`src/rtl/serial_word_collector_pkg.sv`:
```
`default_nettype none
// ============================================================================
// Module      : serial_word_collector_pkg
// Description : Shared constants and state type for the serial word collector.
// Revision    : 1.0 - initial release
// ============================================================================
package serial_word_collector_pkg;

    // Word geometry of the bit-serial link
    localparam int WORD_W   = 16;
    localparam int IDX_W    = 4;
    localparam int LAST_IDX = WORD_W - 1;

    // Collector states: IDLE = no partial word, ACCUM = partial word held
    typedef enum logic [0:0] {
        IDLE  = 1'b0,
        ACCUM = 1'b1
    } state_t;

endpackage : serial_word_collector_pkg
`default_nettype wire

```
`src/rtl/serial_word_collector_hold_reg.sv`:
```
`default_nettype none
// ============================================================================
// Module      : serial_word_collector_hold_reg
// Description : Valid/ready output register for completed words. A new word
//               loads when the register is empty or is being drained in the
//               same cycle; otherwise it is dropped and overrun is flagged.
// Revision    : 1.0 - initial release
// ============================================================================
module serial_word_collector_hold_reg
    import serial_word_collector_pkg::*;
#(
    parameter int WIDTH = WORD_W
) (
    input  logic             clk,
    input  logic             rst,
    input  logic             load,
    input  logic [WIDTH-1:0] word,
    input  logic             out_ready,
    input  logic             clr_err,
    output logic [WIDTH-1:0] out_data,
    output logic             out_valid,
    output logic             overrun
);

    logic [WIDTH-1:0] r_data;
    logic             r_valid;
    logic             r_overrun;

    // Holding register with handshake; a set of overrun wins over clr_err
    always_ff @(posedge clk) begin
        if (!rst) begin
            r_data    <= '0;
            r_valid   <= 1'b0;
            r_overrun <= 1'b0;
        end else begin
            if (clr_err) begin
                r_overrun <= 1'b0;
            end
            if (load) begin
                if (!r_valid || out_ready) begin
                    r_data  <= word;
                    r_valid <= 1'b1;
                end else begin
                    r_overrun <= 1'b1;
                end
            end else if (r_valid && out_ready) begin
                r_valid <= 1'b0;
            end
        end
    end

    assign out_data  = r_data;
    assign out_valid = r_valid;
    assign overrun   = r_overrun;

endmodule : serial_word_collector_hold_reg
`default_nettype wire

```
`src/rtl/serial_word_collector.sv`:
```
`default_nettype none
// ============================================================================
// Module      : serial_word_collector
// Description : Receive end of the bit-serial word link. Accumulates bits
//               LSB first into a word, hands completed words to a valid/ready
//               output register and flags framing errors and overruns.
// Revision    : 1.0 - initial release
// ============================================================================
module serial_word_collector
    import serial_word_collector_pkg::*;
#(
    parameter int WIDTH = WORD_W,
    parameter int IDX_W = serial_word_collector_pkg::IDX_W
) (
    input  logic             clk,
    input  logic             rst,
    input  logic             sin,
    input  logic             sin_valid,
    input  logic             sof,
    input  logic             out_ready,
    input  logic             clr_err,
    output logic [WIDTH-1:0] out_data,
    output logic             out_valid,
    output logic             busy,
    output logic [IDX_W-1:0] idx,
    output logic             overrun,
    output logic             frame_err
);

    localparam logic [IDX_W-1:0] C_LAST = IDX_W'(WIDTH - 1);
    localparam logic [IDX_W-1:0] C_ONE  = IDX_W'(1);

    // The top bit of a word never sits in the accumulator: it arrives with
    // the completing bit and goes straight to the output register.
    logic [WIDTH-2:0] r_acc;
    logic [IDX_W-1:0] r_idx;
    state_t           r_state;
    logic             r_frame_err;

    logic             w_word_done;
    logic [WIDTH-1:0] w_word;

    assign w_word_done = rst && sin_valid && !sof && (r_idx == C_LAST);
    assign w_word      = {sin, r_acc};

    // Bit accumulator, index counter, collector FSM and framing-error flag
    always_ff @(posedge clk) begin
        if (!rst) begin
            r_acc       <= '0;
            r_idx       <= '0;
            r_state     <= IDLE;
            r_frame_err <= 1'b0;
        end else begin
            if (clr_err) begin
                r_frame_err <= 1'b0;
            end
            if (sin_valid) begin
                if (sof) begin
                    // A start of frame mid-word discards the partial word
                    if (r_state == ACCUM) begin
                        r_frame_err <= 1'b1;
                    end
                    r_acc   <= {{(WIDTH-2){1'b0}}, sin};
                    r_idx   <= C_ONE;
                    r_state <= ACCUM;
                end else if (r_idx == C_LAST) begin
                    r_acc   <= '0;
                    r_idx   <= '0;
                    r_state <= IDLE;
                end else begin
                    r_acc[r_idx] <= sin;
                    r_idx        <= r_idx + C_ONE;
                    r_state      <= ACCUM;
                end
            end
        end
    end

    serial_word_collector_hold_reg #(
        .WIDTH (WIDTH)
    ) u_hold_reg (
        .clk       (clk),
        .rst       (rst),
        .load      (w_word_done),
        .word      (w_word),
        .out_ready (out_ready),
        .clr_err   (clr_err),
        .out_data  (out_data),
        .out_valid (out_valid),
        .overrun   (overrun)
    );

    assign busy      = (r_state == ACCUM);
    assign idx       = r_idx;
    assign frame_err = r_frame_err;

endmodule : serial_word_collector
`default_nettype wire

```
`config.mk`:
```
export PLATFORM = ihp-sg13g2
export DESIGN_NAME = serial_word_collector
export DESIGN_NICKNAME = d
export VERILOG_FILES = /design/src/rtl/serial_word_collector_pkg.sv /design/src/rtl/serial_word_collector_hold_reg.sv /design/src/rtl/serial_word_collector.sv
export SDC_FILE = /design/constraint.sdc
export NUM_CORES = 1
export LEC_CHECK = 0
export ABC_AREA = 1
export BUFFER_PORTS_ARGS = -buffer_cell sg13g2_buf_2
export CORE_UTILIZATION = 44
export DETAILED_ROUTE_END_ITERATION = 12
export GPL_TIMING_DRIVEN = 0
export PLACE_DENSITY = 0.73
export SYNTH_ARGS = -nofsm -noshare
export SYNTH_HDL_FRONTEND = slang
export SYNTH_SLANG_ARGS = --single-unit
export TNS_END_PERCENT = 50
```
`constraint.sdc`:
```
create_clock -name clk -period 2.2 [get_ports clk]
set_input_delay 0.33 -clock clk [delete_from_list [all_inputs] [get_ports clk]]
set_output_delay 0.33 -clock clk [all_outputs]
set_load 0.1 [all_outputs]
```
Word-level counts from Yosys, hierarchy flattened
Index checks and enable logic that the tools add are counted.
Storage, ports and cells
  input port bits: 7
  bits in registers: 39
  word-level logic and storage cells: 42
Operators by class
  mux-type cells: 19
  reductions and logical operators: 11
  eq/ne operators: 2
  $add $sub $neg: 1
  order comparisons: 2
Operators by type and width (number)
  $mux W15: 2
  $bwmux W15: 1
  $mux W1: 13
  $mux W4: 2
  $logic_and A1 B1 Y1: 5
  $lt A4 B5 Y1 const B: 1
  $add A4 B1 Y4 const B: 1
  $demux W1 S4: 1
  $eq A4 B4 Y1 const B: 1
  $ge A4 B1 Y1 const B: 1
  $reduce_and A2 Y1: 2
  $logic_not A1 Y1: 2
  $ne A2 B2 Y1 const B: 1
  $reduce_bool A2 Y1: 1
  $logic_or A1 B1 Y1: 1

Logic depth before layout (Yosys ltp)
  depth in word-level cells: 7
  mapped depth: 9
  depth with buffers taken out: 9

Modules after synthesis
Synthesis repeated with hierarchy kept, for this count alone.
Unflattened totals
  cells, all modules: 259
  area, all modules: 3830.2 um2
Modules (own cells, without submodules)
  serial_word_collector: area each 2073.8 um2, times used 1, cells an instance 145
  serial_word_collector_hold_reg: area each 1756.3 um2, times used 1, cells an instance 114

Least setup slack after synthesis
Ideal clock, no wire load.
  kind: reg-to-reg
  start point: register r_idx[2] (netlist: idx[2])
  end point: register u_hold_reg.r_data[11] (netlist: u_hold_reg.out_data[11])
  arrival: 1.175 ns
  buffers on the path: 2
  slack: 0.905 ns
  stages on the path, launching flop included: 9
  path through: dfrbpq_1 -> nand2_2 -> nor3_2 -> nand3_1 -> buf_4 -> buf_8 -> nand2b_2 -> nand2_2 -> nor2_1
On the way
  word-level cells in the longest chain between the ends: 3
Ends and longest elaborated chain
  start, declared: RTL line serial_word_collector.sv:36  | logic [IDX_W-1:0] r_idx;
  start signal, assigned: RTL line serial_word_collector.sv:72  | r_idx <= r_idx + C_ONE;
  $eq A4 B4 Y1: RTL line serial_word_collector.sv:43  | assign w_word_done = rst && sin_valid && !sof && (r_idx == C_LAST);
  $logic_and A1 B1 Y1: RTL line serial_word_collector.sv:43
  $reduce_and A2 Y1 (no line)
  end signal, assigned: RTL line serial_word_collector_hold_reg.sv:41  | r_data <= word;
  end, declared: RTL line serial_word_collector_hold_reg.sv:25  | logic [WIDTH-1:0] r_data;
Every way passes these cells.
A chain may end at the register's enable or synchronous reset.

Worst setup path in the final report
  start point: register r_idx[1] (netlist: idx[1])
  end point: register u_hold_reg.r_data[8] (netlist: u_hold_reg.out_data[8])
Same word-level chain as after synthesis.

==> key figures <==
Logic synthesis
  • Largest family of logic cells by synthesized area: simple AND/OR/NAND/NOR gates
  • Post-synth top area cell: dfrbpq_1
  • #FFs+latches synth: 39
  • Post-synthesis sequential area ratio: 52.0%
  • Top post-synthesis cells by area: dfrbpq_1 52%, nor2_1 9.5%, nand2_1 6.5%, nand2b_2 5.5%, a21oi_1 5.2%
  • XOR/XNOR share of the synthesized area: 0%
  • Synth Area per Inst: 15.5 µm²
  • Yosys cell types: 24
  • Share of the synthesized area in the top cell type: 52.0%
  • Synth Cell Area: 0.00367 mm²
  • Prevailing post-synth register cell: dfrbpq_1
  • Most frequent cell after synthesis: nor2_1
  • Cells after Synth: 237
  • Post-synthesis mux area share: 0%
  • Top post-synthesis cells by count: 48 x nor2_1, 39 x dfrbpq_1, 33 x nand2_1, 21 x a21oi_1, 17 x inv_1
  • Simple-gate portion of the synthesized area: 32.7%
  • Yosys Warn Count: 1
  • Post-synthesis compound-gate area fraction: 8.20%

CTS
  • Clk Latency, worst-skew pair: 0.23 ns
  • Worst-path clk slew: 0.04 ns
  • CTS Hold Bufs: 0
  • CTS sink cnt: 39
  • Clock Path Buffers: 2
  • # H-tree levels: 3
  • CTS tree: built
  • Post CTS Setup Buffer Count: 0
  • CTS Buf Count: 9
  • CTS resizes: 0
  • Root buffer cell: buf_4

Global route
  • Vias in the first global route: 1705
  • First-pass GRT wire length: 10400 µm
  • GRT Metal4 Usage: 0%
  • Remaining global-route overflow: 0
  • Initial antenna violation count: 0
  • Metal2 usage: 15.1%
  • Pin count of the biggest net entering global routing: 9
  • Global route hottest layer: Metal2
  • GRT Util Overall: 6.03%
  • Global-route track usage on Metal3: 9.66%

Route
  • Post-route DRC violation count: 0
  • WL/cell: 19.6 µm
  • Via density: 5.10
  • Wl on Metal2: 3340 µm
  • Final wirelength: 6360 µm
  • Drt initial violations: 50
  • Antenna Violating Nets Remaining: 0
  • DR vias: 1652
  • Drt pass-1 iters: 4
  • Metal4 wire len: 122 µm
  • DR WL Metal3: 2890 µm

Critical path
  • Max FO, Critical Path: 8
  • Worst setup SP type: flip-flop
  • Worst Setup Path Type: flip-flop to flip-flop
  • Worst EP required: 2.30 ns
  • Largest stage delay on the critical path: 0.19 ns
  • CP max stage cell: dfrbpq_1
  • Crit end category: flip-flop
  • Most frequent CP cell: buf_1
  • Worst EP arrival: 1.48 ns
  • CP cell instances: buf_1, nand2_2, nor3_2, nand3_1, buf_4, buf_16, buf_1, nand2b_2, nand2_1, nor2_1

Power
  • Cell leakage power: 230 nW
  • VDD IR max: 0.00501 V
  • Power per cell area: 307 mW/mm²

Timing
  • RSZ-0062 raised after global routing: false
  • Minimum clock period: 1.38 ns
  • Worst Slack Setup Final: 0.822 ns
  • Slew Viols, Final: 0
  • Worst clock skew: 0.00622 ns
  • Maximum clock frequency: 0.726 GHz
  • Final Hold Viols: 0
  • Hold WS: 0.265 ns
  • Max-fanout violation count: 0
  • Max-slew headroom at the worst pin: 89.1%
  • Final period util: 62.6%
  • Final TNS setup: 0 ns
  • Worst-Margin Slew: 0.274 ns
  • Setup-failing EPs final: 0

Flow run
  • Max-cap violations: 0

Die
  • # IOs: 31
  • Die Y: 126 µm
  • Rows: 23
  • Die width: 126 µm
  • Core area: 0.00789 mm²
  • Tap cell count: 0
  • Initial core utilization: 46.6%
  • Die ar.: 0.0160 mm²

Layout
  • Fin nets: 332
  • Ant diodes: 0
  • P&R area growth vs syn: 20.3%
  • Share of layout cells above drive strength 1: 22.2%
  • Filler cell count: 483
  • Area of the multi-input gates: 0.00150 mm²
  • Register area: 0.00191 mm²

Placement
  • Post-detail-place hpwl: 5040 µm
  • PortBufs: 29
  • DP Worst Slack: 0.712 ns
  • Routability cong.: 0.517

Hold path
  • Hold Path Class: input port to flip-flop

Outcome
  • Status: completed
[per-stage QoR]
| step | utilization (%) | cell area (µm²) | power, mW | instances |
|---|---|---|---|---|
| 3_3_place_gp | 53.4 | 4210 | 1.06 | 304 |
| 5_1_grt | 56.1 | 4420 | 1.41 | 324 |
| 2_1_floorplan | - | 3950 | 1.04 | 275 |
| 6_report | 56.1 | 4420 | 1.36 | 324 |
| 3_5_place_dp | 54.3 | 4290 | 1.06 | 314 |
| 4_1_cts | 56.1 | 4420 | 1.37 | 324 |
[critical path, delay by kind of cell (launching register included)]
kind | cells | cell delay, ns
flops | 1 | 0.19
simple gates | 6 | 0.50
buf+inv | 4 | 0.55
[kinds of logic after synthesis]
| group | count (synthesis) |
|---|---|
| buf+inv | 28 |
| compound gates | 33 |
| simple gates | 136 |
| flops | 39 |
| other cells | 1 |
[sequential cells by signal, summed over array words and instances, names as in the netlist]
signal                cells
u_hold_reg.out_data      16
r_acc                    15
idx                       4
busy                      1
frame_err                 1
u_hold_reg.out_valid      1
u_hold_reg.overrun        1
[layer usage]
layer   part of all wire, %  vias to the layer above
Metal5                0.016                        -
Metal3                   45                       24
Metal1                    -                      922
Metal2                   53                      704
Metal4                  1.9                        2
[cells in the final DEF, fill, tap and decap left out]
master,instances
nand2_2,10
nor3_1,3
nand2_1,33
buf_4,12
nand2b_2,14
a21oi_1,21
a22oi_1,1
buf_1,12
nand4_1,3
nand3b_1,1
o21ai_1,11
nor2_1,48
inv_1,18
nor3_2,1
nor4_1,2
buf_16,1
tiehi,39
nand3_1,7
dfrbpq_1,39
buf_2,32
buf_8,1
nand2b_1,3
inv_2,1
nor2b_1,11
[final timing paths]
check	from	endpoint	slack [ns]	cells after the start
worst max register to register	idx[1]$_SDFFE_PN0P_	u_hold_reg.out_data[8]$_SDFFE_PN0P_	0.82	10
worst min-delay path	rst	r_acc[7]$_SDFFE_PN0P_	0.27	3
worst max-delay path	idx[1]$_SDFFE_PN0P_	u_hold_reg.out_data[8]$_SDFFE_PN0P_	0.82	10
worst min register to register	r_acc[0]$_SDFFE_PN0P_	r_acc[0]$_SDFFE_PN0P_	0.30	2
[area by class of cell]
class / instances / share of cell area (%)
Buffer: 10 / 3.49
Clock buffer: 9 / 2.95
Clock inverter: 1 / 0.123
Inverter: 18 / 2.26
Multi-Input combinational cell: 169 / 34.0
Sequential cell: 39 / 43.2
Tie cell: 39 / 6.40
Timing Repair Buffer: 39 / 7.59
[power by group]
group          internal (mW)  switching [mW]
Clock                  0.151           0.157
Combinational         0.0204          0.0567
Sequential             0.968         0.00487
No activity file was read; power rests on OpenSTA's default activity.
